<file path="config.mk">
export PLATFORM = asap7
export DESIGN_NAME = prog_sequencer
export DESIGN_NICKNAME = d
export VERILOG_FILES = /design/src/rtl/seq_pkg.sv /design/src/rtl/seq_watchdog.sv /design/src/rtl/prog_sequencer.sv
export SDC_FILE = /design/constraint.sdc
export NUM_CORES = 1
export LEC_CHECK = 0
export ABC_AREA = 1
export BUFFER_PORTS_ARGS = -buffer_cell BUFx2_ASAP7_75t_R
export CAP_MARGIN = 20
export CORE_MARGIN = 0.5
export CORE_UTILIZATION = 26
export CORNER = BC
export CTS_BUF_LIST = BUFx4_ASAP7_75t_R BUFx8_ASAP7_75t_R
export CTS_CLUSTER_DIAMETER = 8
export DETAILED_ROUTE_END_ITERATION = 12
export GPL_TIMING_DRIVEN = 0
export PLACE_DENSITY = 0.52
export SYNTH_ARGS = -nofsm -noshare
export SYNTH_HDL_FRONTEND = slang
export SYNTH_SLANG_ARGS = --single-unit
</file>
<file path="constraint.sdc">
# times in ps, capacitances in fF
create_clock -name i_clk -period 267 [get_ports i_clk]
set_input_delay 53.4 -clock i_clk [delete_from_list [all_inputs] [get_ports i_clk]]
set_output_delay 53.4 -clock i_clk [all_outputs]
set_load 0.5 [all_outputs]
</file>
<file path="src/rtl/seq_pkg.sv">
// rtl/seq_pkg.sv - shared state enum, program entry table and strobe encodings for prog_sequencer
package seq_pkg;

   // Sequencer states
   typedef enum logic [1:0] {
      ST_IDLE   = 2'd0,
      ST_LAUNCH = 2'd1,
      ST_RUN    = 2'd2,
      ST_DONE   = 2'd3
   } seq_state_t;

   // Entry address of each program in the series
   localparam int          ENTRY_COUNT  = 3;
   localparam logic [10:0] ENTRY_PROG0  = 11'h000;
   localparam logic [10:0] ENTRY_PROG1  = 11'h100;
   localparam logic [10:0] ENTRY_PROG2  = 11'h200;

   // Start/Done strobe encodings
   localparam logic START_ON  = 1'b1;
   localparam logic START_OFF = 1'b0;
   localparam logic DONE_ON   = 1'b1;
   localparam logic DONE_OFF  = 1'b0;

   // Any index outside the populated part of the series falls back to program 0
   function automatic logic [10:0] entry_lookup(input logic [1:0] idx, input int num_progs);
      logic [10:0] addr;
      case (idx)
         2'd1:    addr = ENTRY_PROG1;
         2'd2:    addr = ENTRY_PROG2;
         default: addr = ENTRY_PROG0;
      endcase
      if (int'(idx) >= num_progs || int'(idx) >= ENTRY_COUNT) begin
         addr = ENTRY_PROG0;
      end
      return addr;
   endfunction

endpackage

</file>
<file path="src/rtl/seq_watchdog.sv">
// rtl/seq_watchdog.sv - RUN-state cycle counter flagging expiry at WDOG_CYCLES-1
module seq_watchdog #(
   parameter int WDOG_CYCLES = 4096
) (
   input  logic i_clk,
   input  logic i_reset,
   input  logic i_clear,
   input  logic i_enable,
   output logic o_expired
);

   localparam int CW = (WDOG_CYCLES > 1) ? $clog2(WDOG_CYCLES) : 1;

   logic [CW-1:0] r_count;
   logic          w_at_limit;

   assign w_at_limit = (r_count == CW'(WDOG_CYCLES - 1));
   assign o_expired  = i_enable && w_at_limit;

   // Count enabled cycles from 0; hold at the limit, restart whenever cleared
   always_ff @(posedge i_clk) begin
      if (i_reset || i_clear) begin
         r_count <= '0;
      end else if (i_enable && !w_at_limit) begin
         r_count <= r_count + 1'b1;
      end
   end

endmodule

</file>
<file path="src/rtl/prog_sequencer.sv">
// rtl/prog_sequencer.sv - program series sequencer (IDLE/LAUNCH/RUN/DONE); optional watchdog via SEQ_WATCHDOG_EN
module prog_sequencer
   import seq_pkg::*;
#(
   parameter int NUM_PROGS    = 3,
   parameter int START_CYCLES = 2,
   parameter int WDOG_CYCLES  = 4096
) (
   input  logic        i_clk,
   input  logic        i_reset,
   input  logic        i_req,
   input  logic        i_halt,
   input  logic [10:0] i_prog_ctr,
   output logic        o_start,
   output logic [10:0] o_entry_addr,
   output logic [1:0]  o_prog_idx,
   output logic        o_done,
   output logic        o_err,
   output logic [10:0] o_last_pc
);

   seq_state_t  r_state, w_next_state;
   logic [3:0]  r_launch_cnt, w_launch_cnt;
   logic [1:0]  r_prog_idx, w_prog_idx;
   logic [10:0] r_last_pc, w_last_pc;
   logic        r_start, w_start;
   logic        r_done, w_done;
   logic        r_err, w_err;
   logic        w_timeout;

`ifdef SEQ_WATCHDOG_EN
   seq_watchdog #(
      .WDOG_CYCLES (WDOG_CYCLES)
   ) u_watchdog (
      .i_clk     (i_clk),
      .i_reset   (i_reset),
      .i_clear   (r_state != ST_RUN),
      .i_enable  (r_state == ST_RUN),
      .o_expired (w_timeout)
   );
`else
   assign w_timeout = 1'b0;
`endif

   // State and registered outputs; reset overrides everything
   always_ff @(posedge i_clk) begin
      if (i_reset) begin
         r_state      <= ST_IDLE;
         r_launch_cnt <= 4'd0;
         r_prog_idx   <= 2'd0;
         r_last_pc    <= 11'd0;
         r_start      <= START_ON;
         r_done       <= DONE_OFF;
         r_err        <= 1'b0;
      end else begin
         r_state      <= w_next_state;
         r_launch_cnt <= w_launch_cnt;
         r_prog_idx   <= w_prog_idx;
         r_last_pc    <= w_last_pc;
         r_start      <= w_start;
         r_done       <= w_done;
         r_err        <= w_err;
      end
   end

   // Next state and next values of the registered outputs
   always_comb begin
      w_next_state = r_state;
      w_launch_cnt = r_launch_cnt;
      w_prog_idx   = r_prog_idx;
      w_last_pc    = r_last_pc;
      w_err        = r_err;
      case (r_state)
         ST_IDLE: begin
            if (i_req) begin
               w_next_state = ST_LAUNCH;
               w_launch_cnt = 4'(START_CYCLES - 1);
            end
         end
         ST_LAUNCH: begin
            if (r_launch_cnt == 4'd0) begin
               w_next_state = ST_RUN;
            end else begin
               w_launch_cnt = r_launch_cnt - 4'd1;
            end
         end
         ST_RUN: begin
            // Halt beats a simultaneous timeout
            if (i_halt) begin
               w_next_state = ST_DONE;
               w_err        = 1'b0;
               w_last_pc    = i_prog_ctr;
            end else if (w_timeout) begin
               w_next_state = ST_DONE;
               w_err        = 1'b1;
               w_last_pc    = i_prog_ctr;
            end
         end
         ST_DONE: begin
            if (!i_req) begin
               w_next_state = ST_IDLE;
               w_prog_idx   = (int'(r_prog_idx) >= NUM_PROGS - 1) ? 2'd0 : r_prog_idx + 2'd1;
            end
         end
         default: w_next_state = ST_IDLE;
      endcase
      w_start = (w_next_state == ST_RUN)  ? START_OFF : START_ON;
      w_done  = (w_next_state == ST_DONE) ? DONE_ON   : DONE_OFF;
   end

   assign o_start      = r_start;
   assign o_done       = r_done;
   assign o_err        = r_err;
   assign o_prog_idx   = r_prog_idx;
   assign o_last_pc    = r_last_pc;
   assign o_entry_addr = entry_lookup(r_prog_idx, NUM_PROGS);

endmodule

</file>
<file path="asap7_excerpts/config.mk">
# Excerpt of asap7/config.mk
# A value set with ?= is a default, which the design's own settings replace.
export DONT_USE_CELLS          = *x1p*_ASAP7* *xp*_ASAP7*
export DONT_USE_CELLS          += SDF* ICG*
export PLACE_DENSITY ?= 0.60
export MIN_ROUTING_LAYER       ?= M2
export MIN_CLK_ROUTING_LAYER   ?= M4
export MAX_ROUTING_LAYER       ?= M7
</file>
<file path="asap7_excerpts/tech.lef">
# Excerpt of asap7/lef/asap7_tech_1x_201209.lef
LAYER M2
  TYPE ROUTING ;
  DIRECTION HORIZONTAL ;
  WIDTH 0.018 ;
  PITCH 0.045 0.036 ;
END M2
LAYER M3
  TYPE ROUTING ;
  DIRECTION VERTICAL ;
  PITCH 0.036 ;
  WIDTH 0.018 ;
END M3
LAYER M4
  TYPE ROUTING ;
  DIRECTION HORIZONTAL ;
  PITCH 0.048 ;
  WIDTH 0.024 ;
END M4
LAYER M5
  TYPE ROUTING ;
  DIRECTION VERTICAL ;
  PITCH 0.048 ;
  WIDTH 0.024 ;
END M5
LAYER M6
  TYPE ROUTING ;
  DIRECTION HORIZONTAL ;
  PITCH 0.064 ;
  WIDTH 0.032 ;
END M6
LAYER M7
  TYPE ROUTING ;
  DIRECTION VERTICAL ;
  PITCH 0.064 ;
  WIDTH 0.032 ;
  TYPE ROUTING ;
  DIRECTION VERTICAL ;
END M7
# Excerpt of asap7/lef/asap7sc7p5t_28_R_1x_220121a.lef
SITE asap7sc7p5t
  CLASS CORE ;
  SIZE 0.054 BY 0.270 ;
END asap7sc7p5t
</file>
<file path="asap7_excerpts/setRC.tcl">
# Excerpt of asap7/setRC.tcl
# Resistance in kohm and capacitance in fF, per um of wire. Final timing uses extracted values instead.
set_layer_rc -layer M2 -resistance 4.62311E-02 -capacitance 1.84542E-01
set_layer_rc -layer M3 -resistance 3.63251E-02 -capacitance 1.53955E-01
set_layer_rc -layer M4 -resistance 2.03083E-02 -capacitance 1.89434E-01
set_layer_rc -layer M5 -resistance 1.93005E-02 -capacitance 1.71593E-01
set_layer_rc -layer M6 -resistance 1.18619E-02 -capacitance 1.76146E-01
set_layer_rc -layer M7 -resistance 1.25311E-02 -capacitance 1.47030E-01
set_wire_rc -signal -resistance 3.23151E-02 -capacitance 1.73323E-01
set_wire_rc -clock -resistance 5.13971E-02 -capacitance 1.44549E-01
</file>
<file path="asap7_excerpts/cells.lib">
/* Parts of the Liberty data used for synthesis and timing (excerpt, values as in the source).
   Cells: for some kinds of gate, the type with the most instances after synthesis of the first run.
   It also covers part of the worst setup path after layout of the first run. Delay tables are given
   for some arcs of that path. Units and nominal conditions, the same in each file, are given once.
   Other cells, attributes and tables are omitted. */
/* asap7/lib/NLDM/asap7sc7p5t_INVBUF_RVT_FF_nldm_220122.lib.gz */
library (asap7sc7p5t_INVBUF_RVT_FF_nldm_211120) {
  delay_model : table_lookup;
  capacitive_load_unit (1,ff);
  leakage_power_unit : "1pW";
  time_unit : "1ps";
  voltage_unit : "1V";
  nom_temperature : 0;
  nom_voltage : 0.77;
  operating_conditions (PVT_0P77V_0C) {
    process : 1;
    temperature : 0;
    voltage : 0.77;
  }
  lu_table_template (delay_template_7x7_x1) {
    variable_1 : input_net_transition;
    variable_2 : total_output_net_capacitance;
  }
  cell (BUFx2_ASAP7_75t_R) {
    area : 0.0729;
    leakage_power () {
      value : 86.9786;
    }
    pin (Y) {
      direction : output;
      function : "A";
      max_capacitance : 92.16;
    }
    pin (A) {
      direction : input;
      capacitance : 0.577042;
    }
  }
  cell (INVx1_ASAP7_75t_R) {
    area : 0.04374;
    leakage_power () {
      value : 32.6162;
    }
    pin (Y) {
      direction : output;
      function : "!A";
      max_capacitance : 46.08;
      timing () {
        related_pin : "A";
        timing_sense : negative_unate;
        timing_type : combinational;
        cell_rise (delay_template_7x7_x1) {
          index_1 ("5, 10, 20, 40, 80, 160, 320");
          index_2 ("0.72, 1.44, 2.88, 5.76, 11.52, 23.04, 46.08");
          values ( \
            "5.14806, 7.10554, 10.9386, 18.4988, 33.611, 63.8098, 124.057", \
            "6.61307, 8.77241, 12.5882, 20.1878, 35.2695, 65.3812, 125.717", \
            "8.68634, 11.5546, 16.0743, 23.6779, 38.7117, 68.7532, 129.057", \
            "11.5826, 15.3862, 21.4407, 30.6086, 45.8807, 76.0423, 136.01", \
            "15.5679, 20.7902, 28.861, 41.2033, 59.6935, 89.9615, 149.886", \
            "21.3729, 28.3053, 39.0587, 55.8996, 80.5968, 117.616, 178.899", \
            "30.1036, 39.2435, 53.6985, 75.924, 109.691, 159.007, 233.942" \
          );
        }
      }
    }
    pin (A) {
      direction : input;
      capacitance : 0.683716;
    }
  }
}
/* asap7/lib/NLDM/asap7sc7p5t_OA_RVT_FF_nldm_211120.lib.gz */
library (asap7sc7p5t_OA_RVT_FF_nldm_211120) {
  cell (OA211x2_ASAP7_75t_R) {
    area : 0.11664;
    leakage_power () {
      value : 109.87;
    }
    pin (Y) {
      direction : output;
      function : "(A1 * B * C) + (A2 * B * C)";
      max_capacitance : 92.16;
    }
    pin (A1) {
      direction : input;
      capacitance : 0.541166;
    }
    pin (A2) {
      direction : input;
      capacitance : 0.570419;
    }
    pin (B) {
      direction : input;
      capacitance : 0.437017;
    }
    pin (C) {
      direction : input;
      capacitance : 0.447261;
    }
  }
}
/* asap7/lib/NLDM/asap7sc7p5t_SIMPLE_RVT_FF_nldm_211120.lib.gz */
library (asap7sc7p5t_SIMPLE_RVT_FF_nldm_250407) {
  lu_table_template (delay_template_7x7) {
    variable_1 : input_net_transition;
    variable_2 : total_output_net_capacitance;
  }
  cell (NAND2x1_ASAP7_75t_R) {
    area : 0.08748;
    cell_leakage_power : 73.0228;
    leakage_power () {
      value : 73.0228;
    }
    pin (Y) {
      direction : output;
      function : "(!A) + (!B)";
      max_capacitance : 46.08;
    }
    pin (A) {
      direction : input;
      capacitance : 1.07898;
    }
    pin (B) {
      direction : input;
      capacitance : 1.08055;
    }
  }
  cell (NOR2x1_ASAP7_75t_R) {
    area : 0.08748;
    pin (Y) {
      direction : output;
      function : "(!A * !B)";
      max_capacitance : 46.08;
      timing () {
        related_pin : "B";
        timing_sense : negative_unate;
        timing_type : combinational;
        cell_fall (delay_template_7x7) {
          index_1 ("5, 10, 20, 40, 80, 160, 320");
          index_2 ("0.72, 1.44, 2.88, 5.76, 11.52, 23.04, 46.08");
          values ( \
            "5.76459, 7.58798, 11.061, 17.8188, 31.1867, 57.8425, 111.108", \
            "7.09374, 9.07232, 12.5792, 19.3799, 32.7821, 59.4597, 112.744", \
            "8.81029, 11.4265, 15.6103, 22.5113, 35.9617, 62.696, 115.993", \
            "11.1162, 14.5169, 20.0074, 28.5541, 42.3803, 69.1332, 122.453", \
            "14.1667, 18.6409, 25.8586, 37.1815, 54.4579, 82.1005, 135.469", \
            "18.2503, 24.149, 33.5791, 48.4299, 71.3225, 106.142, 161.47", \
            "23.5388, 31.4111, 43.8414, 63.4648, 93.5587, 139.744, 209.659" \
          );
        }
      }
    }
    pin (A) {
      direction : input;
      capacitance : 1.08944;
    }
    pin (B) {
      direction : input;
      capacitance : 1.10419;
    }
  }
}
/* asap7/lib/NLDM/asap7sc7p5t_SEQ_RVT_FF_nldm_220123.lib */
library (asap7sc7p5t_SEQ_RVT_FF_nldm_220123) {
  cell (DFFHQNx1_ASAP7_75t_R) {
    area : 0.2916;
    leakage_power () {
      value : 150.698;
    }
    pin (QN) {
      direction : output;
      function : "IQN";
      max_capacitance : 46.08;
    }
    pin (CLK) {
      direction : input;
      capacitance : 0.52201;
    }
    pin (D) {
      direction : input;
      capacitance : 0.62135;
    }
    ff (IQN,IQNN) {
      clocked_on : "CLK";
      next_state : "!D";
    }
  }
}
</file>
The excerpt's cells in the synthesized netlist of the first run --
Instances and area:
- INVx1 | count 23, area 1.006 µm²
- DFFHQNx1 | count 21, area 6.124 µm²
- NAND2x1 | count 19, area 1.662 µm²
- BUFx2 | count 12, area 0.875 µm²
- OA211x2 | count 11, area 1.283 µm²
- NOR2x1 | count 5, area 0.437 µm²
- types not in the excerpt (19) | count 34, area 4.316 µm²
- total | count 125, area 15.703 µm²

Worst setup path after layout of the first run, arc by arc --
Extracted parasitics: loads include the wires, and delays are computed at the effective capacitance, not at the whole load.
Launch: path kind register to output, clock arrival at the launching flip-flop 40.2 ps
Arcs:
- DFFHQNx1 | arc CLK->QN, transitions rise->fall, wire delay to the input 0.0 ps, slew at the input 19.7 ps, load capacitance 3.97 fF, cell delay 48.9 ps, arrival at the output 89.1 ps
- INVx1 | arc A->Y, transitions fall->rise, wire delay to the input 0.4 ps, slew at the input 31.1 ps, load capacitance 1.80 fF, cell delay 15.0 ps, arrival at the output 104.5 ps
- NOR2x1 | arc B->Y, transitions rise->fall, wire delay to the input 0.1 ps, slew at the input 18.6 ps, load capacitance 1.35 fF, cell delay 10.7 ps, arrival at the output 115.3 ps
- BUFx2 | arc A->Y, transitions fall->fall, wire delay to the input 0.1 ps, slew at the input 16.3 ps, load capacitance 0.69 fF, cell delay 15.8 ps, arrival at the output 131.3 ps
At the end point: data arrival time 131.4 ps, required time 213.6 ps, setup slack 82.2 ps

==> impl_metrics.xml, run 1 <==
<?xml version="1.0" encoding="UTF-8"?>
<metrics>
  <group name="status">
    <metric name="run_status" unit="">complete, no violations</metric>
  </group>
  <group name="setup_path">
    <metric name="rr_worst_depth" unit="">6</metric>
    <metric name="critical_path.reg2reg.startpoint" unit="">r_state[0]</metric>
    <metric name="critical_path_peak_fanout" unit="">4</metric>
    <metric name="critical_path_required" unit="ps">214</metric>
    <metric name="critPathCaptureType" unit="">primary output</metric>
    <metric name="reg2reg_slack" unit="ps">108</metric>
    <metric name="start_kind" unit="">flip-flop</metric>
    <metric name="critical_path.reg2reg.endpoint" unit="">o_start</metric>
    <metric name="critPathArrivalTime" unit="ps">131</metric>
    <metric name="timing_worst_setup_path_type" unit="">reg -&gt; out</metric>
  </group>
  <group name="clocking">
    <metric name="post_cts_resize_count" unit="">0</metric>
    <metric name="clock_insertion_delay_at_the_later_pin_of_the_skew_report" unit="ps">40</metric>
    <metric name="path_clk_slew" unit="ps">20</metric>
    <metric name="cts.htree.levels" unit="">1</metric>
    <metric name="clock_sinks" unit="">21</metric>
    <metric name="root_buffer" unit="">BUFx4</metric>
    <metric name="tritoncts.num_buffers" unit="">3</metric>
    <metric name="clock_path_buffers" unit="">2</metric>
    <metric name="tritoncts" unit="">done</metric>
    <metric name="cts_hold_buf" unit="">0</metric>
    <metric name="postCtsSetupRepairBufs" unit="">0</metric>
  </group>
  <group name="hold_path">
    <metric name="worst_hold_path.endpoint" unit="">r_launch_cnt[1]</metric>
    <metric name="whs_path_depth" unit="">2</metric>
    <metric name="timing.hold.worst.class" unit="">in -&gt; reg</metric>
    <metric name="hp-start" unit="">i_reset</metric>
  </group>
  <group name="synth">
    <metric name="ys_seq_area_frac" unit="">0.390</metric>
    <metric name="yosysWarningCount" unit="">1</metric>
    <metric name="ys_async_sr_fraction" unit="">0</metric>
    <metric name="postSynthCellCount" unit="">125</metric>
    <metric name="synthDistinctLibCells" unit="">25</metric>
    <metric name="yosys.area.top_type_share" unit="">0.390</metric>
    <metric name="synth.avg_cell_area" unit="um2">0.126</metric>
    <metric name="syn_area" unit="um2">15.7</metric>
    <metric name="synth_seq_cells" unit="">21</metric>
    <metric name="synth.area.top_cells" unit="">DFFHQNx1, NAND2x1, OA211x2</metric>
    <metric name="synthFlopType" unit="">DFFHQNx1</metric>
    <metric name="post-synth-top-area-cell" unit="">DFFHQNx1</metric>
  </group>
  <group name="sta">
    <metric name="final.hold.worst_slack" unit="ps">22.1</metric>
    <metric name="final-max-slew-violation-count" unit="">0</metric>
    <metric name="worstMarginPinSlew" unit="ps">56.5</metric>
    <metric name="relSlewSlack" unit="">0.824</metric>
    <metric name="finalSetupViolCount" unit="">0</metric>
    <metric name="fmax" unit="MHz">5410</metric>
    <metric name="fin_skew" unit="ps">2.30</metric>
    <metric name="grt_setup_unrepaired" unit="">false</metric>
    <metric name="hold_violations" unit="">0</metric>
    <metric name="post-route-min-period" unit="ps">185</metric>
    <metric name="finalCritPeriodShare" unit="">0.692</metric>
    <metric name="setup_total_negative_slack" unit="ps">0</metric>
  </group>
  <group name="floorplan">
    <metric name="floorplan.die_area" unit="um2">76.9</metric>
    <metric name="dieWidth" unit="um">8.77</metric>
    <metric name="row_count" unit="">28</metric>
    <metric name="start_util" unit="">0.269</metric>
    <metric name="die_height" unit="um">8.77</metric>
    <metric name="top_level_ports" unit="">42</metric>
    <metric name="core_area" unit="um2">58.4</metric>
  </group>
  <group name="grt">
    <metric name="grt_pass1_wl" unit="um">450</metric>
    <metric name="via_count_of_the_first_global_routing_pass" unit="">1127</metric>
    <metric name="gr_overflow_total" unit="">0</metric>
    <metric name="maximum_number_of_pins_on_one_net_before_global_route_repair" unit="">14</metric>
    <metric name="overall_global_routing_usage" unit="">0.0456</metric>
  </group>
  <group name="cells_and_area">
    <metric name="insertedDiodeCount" unit="">0</metric>
    <metric name="layout_commonest_cell" unit="">BUFx2</metric>
    <metric name="nNetsFinal" unit="">184</metric>
    <metric name="fin_area" unit="um2">20.3</metric>
    <metric name="fill_cell_total_of_the_finished_layout" unit="">311</metric>
    <metric name="multi_input_comb_area" unit="um2">7.25</metric>
    <metric name="drive_above_1_share" unit="">0.435</metric>
    <metric name="final-seq-area" unit="um2">6.12</metric>
    <metric name="mostFrequentLayoutCells" unit="">BUFx2, INVx1, DFFHQNx1</metric>
    <metric name="area_growth_syn_to_layout" unit="%">29.3</metric>
  </group>
  <group name="place">
    <metric name="buffer_ports.inserted" unit="">30</metric>
    <metric name="detailedPlacementHpwl" unit="um">220</metric>
    <metric name="place_area" unit="um2">19.9</metric>
    <metric name="finalWeightedCongestion" unit="">0.520</metric>
  </group>
  <group name="drt">
    <metric name="detail_route.first_pass.iterations" unit="">2</metric>
    <metric name="routed_via_density" unit="">4.74</metric>
    <metric name="dr_total_vias" unit="">1062</metric>
    <metric name="postRouteAntennaNets" unit="">0</metric>
    <metric name="route.detailed.drc" unit="">0</metric>
    <metric name="totalWireLength" unit="um">267</metric>
    <metric name="wl_per_cell" unit="um">1.19</metric>
    <metric name="first_iter_violations" unit="">5</metric>
  </group>
  <group name="power_and_ir_drop">
    <metric name="p_leak" unit="nW">12.1</metric>
    <metric name="vdd_drop_max" unit="V">0.00282</metric>
    <metric name="totalPowerFinal" unit="mW">0.368</metric>
    <metric name="power.density" unit="mW/mm2">18100</metric>
  </group>
  <group name="run">
    <metric name="cap_viol_max_count" unit="">0</metric>
  </group>
</metrics>
where the power goes:
| part | internal, mW | total [mW] | switching (mW) |
|---|---|---|---|
| combinational | 0.0564 | 0.133 | 0.0770 |
| sequential | 0.146 | 0.164 | 0.0174 |
| clock | 0.0295 | 0.0707 | 0.0412 |
| total | 0.232 | 0.368 | 0.136 |
per-layer routing:
metal	GRT usage	vias to the layer above	wire length [um]
M7	0	-	0
M6	0	0	0
M5	0.0371	0	25
M4	0.00967	34	12
M3	0.0895	51	128
M2	0.0879	523	100
M1	-	454	-
synthesized netlist by cell type, types with 2 or more instances:
library cell and n:
NOR2x2 3, NOR2x1 5, NAND2x2 2, OA21x2 2, NAND2x1 19, NAND3x1 3, BUFx2 12, AOI21x1 7
DFFHQNx1 21, INVx1 23, OAI21x1 4, OA211x2 11
per-stage QoR:
step | utilization | instances | worst slack, ps
6_report | 0.348 | 224 | 82.2
5_1_grt | 0.348 | 224 | 77.2
4_1_cts | 0.348 | 224 | 81.5
3_5_place_dp | 0.341 | 220 | 104
3_3_place_gp | 0.341 | 220 | 105
2_1_floorplan | - | 134 | 112
registers in the layout, summed over array words and instances (netlist names):
signal	flops
r_state	2
o_done	1
o_prog_idx	2
o_last_pc	11
r_launch_cnt	4
o_start	1
critical path, cell delays in order (launching register included):
cell,delay (ps)
DFFHQNx1,49
INVx1,15
NOR2x1,11
BUFx2,16
worst max path at each step:
stage,from,to,slack [ps],cells after the start
after CTS,o_prog_idx[1],o_entry_addr[8],82,3
after global routing,o_prog_idx[1],o_entry_addr[8],77,3
after detailed placement,r_state[0],o_start,104,6
final,o_prog_idx[1],o_entry_addr[8],82,3
after global placement,r_state[0],o_start,105,6
after floorplan,r_state[0],o_start,112,6
cell families after synthesis:
| logic type | count (synthesis) | share of synthesized area |
|---|---|---|
| flip-flops | 21 | 0.390 |
| other | 1 | 0.00279 |
| buffers and inverters | 39 | 0.146 |
| AO/OA/AOI/OAI | 26 | 0.197 |
| AND/OR/NAND/NOR | 38 | 0.265 |
layout make-up:
class | instances | area share
Sequential cell | 21 | 0.302
Timing Repair Buffer | 30 | 0.108
Clock buffer | 3 | 0.0151
Tap cell | 56 | 0.0804
Multi-Input combinational cell | 64 | 0.357
Clock inverter | 1 | 0.00431
Buffer | 14 | 0.0546
Tie cell | 10 | 0.0215
Inverter | 25 | 0.0581
Note: power is estimated with default switching activity, not from simulation.
==> inputs of run 2 (changes only) <==
- PLACE_DENSITY: 0.52 -> 0.54
- clock period: 267 -> 160 ps (I/O delays scaled with it)
==> impl_metrics.xml, run 2 (synthesis gave the netlist of run 1 again) <==
<?xml version="1.0" encoding="UTF-8"?>
<metrics>
  <group name="status">
    <metric name="run_status" unit="">complete, no violations</metric>
  </group>
  <group name="place">
    <metric name="finalWeightedCongestion" unit="">0.478</metric>
    <metric name="place_area" unit="um2">19.9</metric>
    <metric name="buffer_ports.inserted" unit="">30</metric>
    <metric name="placement.setup.worst_slack" unit="ps">-3.30</metric>
    <metric name="detailedPlacementHpwl" unit="um">201</metric>
  </group>
  <group name="floorplan">
    <metric name="core_area" unit="um2">58.4</metric>
    <metric name="row_count" unit="">28</metric>
    <metric name="floorplan.die_area" unit="um2">76.9</metric>
    <metric name="die_height" unit="um">8.77</metric>
    <metric name="top_level_ports" unit="">42</metric>
    <metric name="start_util" unit="">0.269</metric>
    <metric name="dieWidth" unit="um">8.77</metric>
  </group>
  <group name="drt">
    <metric name="detail_route.first_pass.iterations" unit="">2</metric>
    <metric name="routed_via_density" unit="">4.67</metric>
    <metric name="first_iter_violations" unit="">9</metric>
    <metric name="postRouteAntennaNets" unit="">0</metric>
    <metric name="route.detailed.drc" unit="">0</metric>
    <metric name="totalWireLength" unit="um">258</metric>
    <metric name="wl_per_cell" unit="um">1.14</metric>
    <metric name="dr_total_vias" unit="">1055</metric>
  </group>
  <group name="setup_path">
    <metric name="critical_path_peak_fanout" unit="">4</metric>
    <metric name="crit_chain" unit="">INVx1, NOR2x1, BUFx3</metric>
    <metric name="timing_worst_setup_path_type" unit="">reg -&gt; out</metric>
    <metric name="cell_at_the_slowest_stage_of_the_critical_path" unit="">DFFHQNx1</metric>
    <metric name="critical-path-max-stage-delay" unit="ps">48</metric>
    <metric name="critPathCaptureType" unit="">primary output</metric>
    <metric name="path_buf_inv" unit="">2</metric>
    <metric name="start_kind" unit="">flip-flop</metric>
    <metric name="critPathArrivalTime" unit="ps">124</metric>
    <metric name="critical_path.top_delay_family" unit="">flip-flops</metric>
    <metric name="critical_path_required" unit="ps">128</metric>
  </group>
  <group name="sta">
    <metric name="grt_setup_unrepaired" unit="">false</metric>
    <metric name="finalSetupViolCount" unit="">0</metric>
    <metric name="final.hold.worst_slack" unit="ps">2.64</metric>
    <metric name="fin_skew" unit="ps">2.05</metric>
    <metric name="finalCritPeriodShare" unit="">0.975</metric>
    <metric name="timing.final.ws_setup" unit="ps">4.03</metric>
    <metric name="hold_violations" unit="">0</metric>
    <metric name="final-max-slew-violation-count" unit="">0</metric>
    <metric name="relSlewSlack" unit="">0.868</metric>
    <metric name="setup_total_negative_slack" unit="ps">0</metric>
    <metric name="fmax" unit="MHz">6410</metric>
    <metric name="post-route-min-period" unit="ps">156</metric>
    <metric name="worstMarginPinSlew" unit="ps">42.3</metric>
  </group>
  <group name="clocking">
    <metric name="tritoncts" unit="">done</metric>
    <metric name="clock_insertion_delay_at_the_later_pin_of_the_skew_report" unit="ps">40</metric>
    <metric name="root_buffer" unit="">BUFx4</metric>
    <metric name="cts.htree.levels" unit="">1</metric>
    <metric name="tritoncts.num_buffers" unit="">3</metric>
    <metric name="cts_hold_buf" unit="">0</metric>
    <metric name="path_clk_slew" unit="ps">18</metric>
    <metric name="clock_path_buffers" unit="">2</metric>
    <metric name="clock_sinks" unit="">21</metric>
  </group>
  <group name="grt">
    <metric name="overall_global_routing_usage" unit="">0.0453</metric>
    <metric name="maximum_number_of_pins_on_one_net_before_global_route_repair" unit="">13</metric>
    <metric name="gr_overflow_total" unit="">0</metric>
    <metric name="via_count_of_the_first_global_routing_pass" unit="">1032</metric>
    <metric name="grt_pass1_wl" unit="um">445</metric>
  </group>
  <group name="cells_and_area">
    <metric name="area_growth_syn_to_layout" unit="%">30.5</metric>
    <metric name="drive_above_1_share" unit="">0.447</metric>
    <metric name="layout_commonest_cell" unit="">BUFx2</metric>
    <metric name="largest_register_ff_count" unit="">11</metric>
    <metric name="insertedDiodeCount" unit="">0</metric>
    <metric name="fin_area" unit="um2">20.5</metric>
    <metric name="mostFrequentLayoutCells" unit="">BUFx2, INVx1, DFFHQNx1</metric>
    <metric name="fill_cell_total_of_the_finished_layout" unit="">290</metric>
    <metric name="nNetsFinal" unit="">186</metric>
  </group>
  <group name="power_and_ir_drop">
    <metric name="totalPowerFinal" unit="mW">0.608</metric>
    <metric name="power.density" unit="mW/mm2">29700</metric>
    <metric name="p_leak" unit="nW">12.4</metric>
    <metric name="vdd_drop_max" unit="V">0.00511</metric>
  </group>
  <group name="run">
    <metric name="cap_viol_max_count" unit="">0</metric>
  </group>
  <group name="hold_path">
    <metric name="timing.hold.worst.class" unit="">in -&gt; reg</metric>
  </group>
</metrics>
-- run 2: changes by cell type in the layout (fill, tap and decap cells not counted), sizes merged --
cell	before	now
BUF	47	49
-- run 2: power breakdown --
group	total (mW)	internal, mW	switching, mW	leakage (nW)
logic	0.223	0.0951	0.128	8.74
clock network	0.112	0.0473	0.0644	0.261
registers	0.273	0.245	0.0281	3.44
total	0.608	0.388	0.221	12.4
-- run 2: final cells by class --
| class | instances | area, um2 | share of cell area |
|---|---|---|---|
| Sequential cell | 21 | 6.14 | 0.300 |
| Buffer | 14 | 1.11 | 0.0541 |
| Tie cell | 10 | 0.437 | 0.0214 |
| Tap cell | 56 | 1.63 | 0.0797 |
| Clock buffer | 3 | 0.306 | 0.0149 |
| Inverter | 25 | 1.18 | 0.0577 |
| Multi-Input combinational cell | 64 | 7.25 | 0.354 |
| Timing Repair Buffer | 32 | 2.38 | 0.116 |
| Clock inverter | 1 | 0.0583 | 0.00285 |
-- run 2: worst paths after layout --
| check | cells after the start | start | to | slack, ps |
|---|---|---|---|---|
| worst max-delay path | 3 | o_prog_idx[0] | o_entry_addr[9] | 4 |
| worst min-delay path | 2 | i_reset | r_launch_cnt[1] | 3 |
| worst max register to register | 6 | r_state[0] | o_start | 8 |
| worst min register to register | 2 | o_prog_idx[0] | o_prog_idx[0] | 53 |
-- run 2: routing by layer --
| metal | wire length (um) | part of all wire | global-route usage |
|---|---|---|---|
| M7 | 0 | 0 | 0 |
| M6 | 0 | 0 | 0 |
| M5 | 9 | 0.035 | 0.0146 |
| M4 | 26 | 0.10 | 0.0220 |
| M3 | 107 | 0.41 | 0.0800 |
| M2 | 114 | 0.44 | 0.106 |
-- run 2: per-stage QoR --
step	util	std cells
floorplan	-	134
global placement	0.341	220
detailed placement	0.341	220
CTS	0.350	226
global route	0.351	226
finish	0.351	226
-- run 2: what timing repair did --
item	4_1_cts	5_1_grt
gates cloned	0	0
resized for setup	0	2
setup buffers	2	0
endpoints found under the hold margin	0	0
setup endpoints to repair	1	3
==> inputs of run 3 (changes only) <==
- CTS_BUF_LIST: BUFx4_ASAP7_75t_R BUFx8_ASAP7_75t_R -> not set
- CTS_CLUSTER_SIZE: not set -> 25
==> impl_metrics.xml, run 3 (synthesis gave the netlist of run 1 again) <==
<?xml version="1.0" encoding="UTF-8"?>
<metrics>
  <group name="status">
    <metric name="run_status" unit="">complete, no violations</metric>
  </group>
  <group name="grt">
    <metric name="gr_overflow_total" unit="">0</metric>
    <metric name="via_count_of_the_first_global_routing_pass" unit="">1015</metric>
    <metric name="overall_global_routing_usage" unit="">0.0453</metric>
    <metric name="grt_pass1_wl" unit="um">442</metric>
    <metric name="maximum_number_of_pins_on_one_net_before_global_route_repair" unit="">13</metric>
  </group>
  <group name="clocking">
    <metric name="tritoncts.num_buffers" unit="">3</metric>
    <metric name="clock_insertion_delay_at_the_later_pin_of_the_skew_report" unit="ps">35</metric>
    <metric name="cts.htree.levels" unit="">1</metric>
    <metric name="clock_sinks" unit="">21</metric>
    <metric name="tritoncts" unit="">done</metric>
    <metric name="root_buffer" unit="">BUFx2</metric>
    <metric name="clock_path_buffers" unit="">2</metric>
    <metric name="path_clk_slew" unit="ps">28</metric>
  </group>
  <group name="floorplan">
    <metric name="core_area" unit="um2">58.4</metric>
    <metric name="floorplan.die_area" unit="um2">76.9</metric>
    <metric name="top_level_ports" unit="">42</metric>
    <metric name="row_count" unit="">28</metric>
    <metric name="die_height" unit="um">8.77</metric>
    <metric name="start_util" unit="">0.269</metric>
    <metric name="dieWidth" unit="um">8.77</metric>
  </group>
  <group name="place">
    <metric name="place_area" unit="um2">19.9</metric>
    <metric name="detailedPlacementHpwl" unit="um">201</metric>
    <metric name="finalWeightedCongestion" unit="">0.478</metric>
    <metric name="buffer_ports.inserted" unit="">30</metric>
  </group>
  <group name="power_and_ir_drop">
    <metric name="power.density" unit="mW/mm2">30500</metric>
    <metric name="p_leak" unit="nW">12.6</metric>
    <metric name="sw_frac_of_total" unit="">0.352</metric>
    <metric name="power.net_switching" unit="mW">0.221</metric>
    <metric name="share_of_total_power_in_the_clock_network" unit="">0.211</metric>
    <metric name="vdd_drop_max" unit="V">0.00692</metric>
    <metric name="totalPowerFinal" unit="mW">0.629</metric>
    <metric name="cell_internal_pwr" unit="mW">0.408</metric>
    <metric name="power_frac_seq" unit="">0.434</metric>
    <metric name="combinationalPowerShare" unit="">0.355</metric>
  </group>
  <group name="cells_and_area">
    <metric name="mostFrequentLayoutCells" unit="">BUFx2, INVx1, DFFHQNx1</metric>
    <metric name="fin_area" unit="um2">20.6</metric>
    <metric name="area_growth_syn_to_layout" unit="%">31.5</metric>
    <metric name="nNetsFinal" unit="">187</metric>
    <metric name="final_core_util" unit="">0.354</metric>
    <metric name="insertedDiodeCount" unit="">0</metric>
    <metric name="largest_register_ff_count" unit="">11</metric>
    <metric name="layout_commonest_cell" unit="">BUFx2</metric>
    <metric name="drive_above_1_share" unit="">0.450</metric>
  </group>
  <group name="sta">
    <metric name="relSlewSlack" unit="">0.869</metric>
    <metric name="fin_skew" unit="ps">2.79</metric>
    <metric name="hold_violations" unit="">0</metric>
    <metric name="post-route-min-period" unit="ps">155</metric>
    <metric name="finalCritPeriodShare" unit="">0.969</metric>
    <metric name="fmax" unit="MHz">6450</metric>
    <metric name="final.hold.worst_slack" unit="ps">5.69</metric>
    <metric name="finalSetupViolCount" unit="">0</metric>
    <metric name="final-max-slew-violation-count" unit="">0</metric>
    <metric name="setup_total_negative_slack" unit="ps">0</metric>
    <metric name="worstMarginPinSlew" unit="ps">41.8</metric>
  </group>
  <group name="setup_path">
    <metric name="critical_path.reg2reg.startpoint" unit="">r_state[0]</metric>
    <metric name="critical_path.top_delay_family" unit="">flip-flops</metric>
    <metric name="crit_chain" unit="">INVx1, NOR2x1, BUFx2</metric>
    <metric name="cell_at_the_slowest_stage_of_the_critical_path" unit="">DFFHQNx1</metric>
    <metric name="reg2reg_slack" unit="ps">6</metric>
    <metric name="critical_path_required" unit="ps">128</metric>
    <metric name="critPathArrivalTime" unit="ps">123</metric>
    <metric name="path_buf_inv" unit="">2</metric>
    <metric name="critical_path_peak_fanout" unit="">4</metric>
    <metric name="critical_path.reg2reg.endpoint" unit="">o_start</metric>
    <metric name="timing_worst_setup_path_type" unit="">reg -&gt; out</metric>
    <metric name="start_kind" unit="">flip-flop</metric>
    <metric name="rr_worst_depth" unit="">6</metric>
    <metric name="critical-path-max-stage-delay" unit="ps">48</metric>
    <metric name="critPathCaptureType" unit="">primary output</metric>
  </group>
  <group name="drt">
    <metric name="dr_total_vias" unit="">1058</metric>
    <metric name="totalWireLength" unit="um">256</metric>
    <metric name="first_iter_violations" unit="">7</metric>
    <metric name="postRouteAntennaNets" unit="">0</metric>
    <metric name="routed_via_density" unit="">4.66</metric>
    <metric name="route.detailed.drc" unit="">0</metric>
    <metric name="wl_per_cell" unit="um">1.13</metric>
    <metric name="detail_route.first_pass.iterations" unit="">2</metric>
  </group>
  <group name="run">
    <metric name="cap_viol_max_count" unit="">0</metric>
  </group>
  <group name="hold_path">
    <metric name="hp-start" unit="">i_reset</metric>
    <metric name="worst_hold_path.endpoint" unit="">r_launch_cnt[1]</metric>
    <metric name="timing.hold.worst.class" unit="">in -&gt; reg</metric>
    <metric name="whs_path_depth" unit="">2</metric>
  </group>
</metrics>
-- run 3: changes by cell type in the layout (fill, tap and decap cells not counted) --
cell	before	now
BUFx4	3	0
BUFx2	41	45
BUFx12	0	1
INVx2	1	0
-- run 3: layout make-up --
cell class / instances / area, um2
timing repair buffer: 33 / 2.45
inverter: 25 / 1.18
sequential: 21 / 6.14
clock buffer: 4 / 0.452
tie: 10 / 0.437
buffer: 14 / 1.11
multi-input combinational: 64 / 7.25
fill: 292 / 37.7
tap: 56 / 1.63
-- run 3: power by group through the flow --
stage | sequential [mW] | combinational, mW | clock, mW
5_1_grt | 0.275 | 0.236 | 0.141
4_1_cts | 0.273 | 0.224 | 0.135
3_5_place_dp | 0.281 | 0.223 | 0
6_report | 0.273 | 0.223 | 0.133
2_1_floorplan | 0.279 | 0.185 | 0
3_3_place_gp | 0.281 | 0.225 | 0
-- run 3: metal layers --
layer	share of wire	global-route usage	vias up	wire (um)
M7	0	0	-	0
M6	0	0	0	0
M5	0.035	0.0163	0	9
M4	0.11	0.0220	18	28
M3	0.42	0.0784	57	107
M2	0.43	0.106	523	111
M1	-	-	460	-
-- run 3: worst max-delay path by stage --
stage / slack (ps) / depth (start not counted) / startpoint / end
finish: 5 / 3 / o_prog_idx[1] / o_entry_addr[8]
detailed placement: -3 / 6 / r_state[0] / o_start
global placement: -4 / 6 / r_state[0] / o_start
CTS: 0.08 / 3 / o_prog_idx[1] / o_entry_addr[8]
floorplan: 5 / 6 / r_state[0] / o_start
global route: -0.2 / 3 / o_prog_idx[1] / o_entry_addr[8]
-- run 3: stage by stage --
stage | setup slack (ps) | instances
2_1_floorplan | 5.29 | 134
3_5_place_dp | -3.30 | 220
5_1_grt | -0.160 | 227
3_3_place_gp | -3.91 | 220
6_report | 5.00 | 227
4_1_cts | 0.0813 | 224
-- run 3: repair_timing --
item / in CTS / in global routing
pin swaps: 0 / 0
gates resized for setup: 1 / 0
hold buffers: 0 / 0
endpoints found under the setup margin: 1 / 2
setup buffers: 0 / 3
-- run 3: worst reg2reg max path, stage delays in order, from the launching register on --
cell	delay, ps
DFFHQNx2	59
INVx5	11
NAND2x2	12
OAI21x1	19
NOR2x2	19
NOR2x2	16
NAND2x2	11
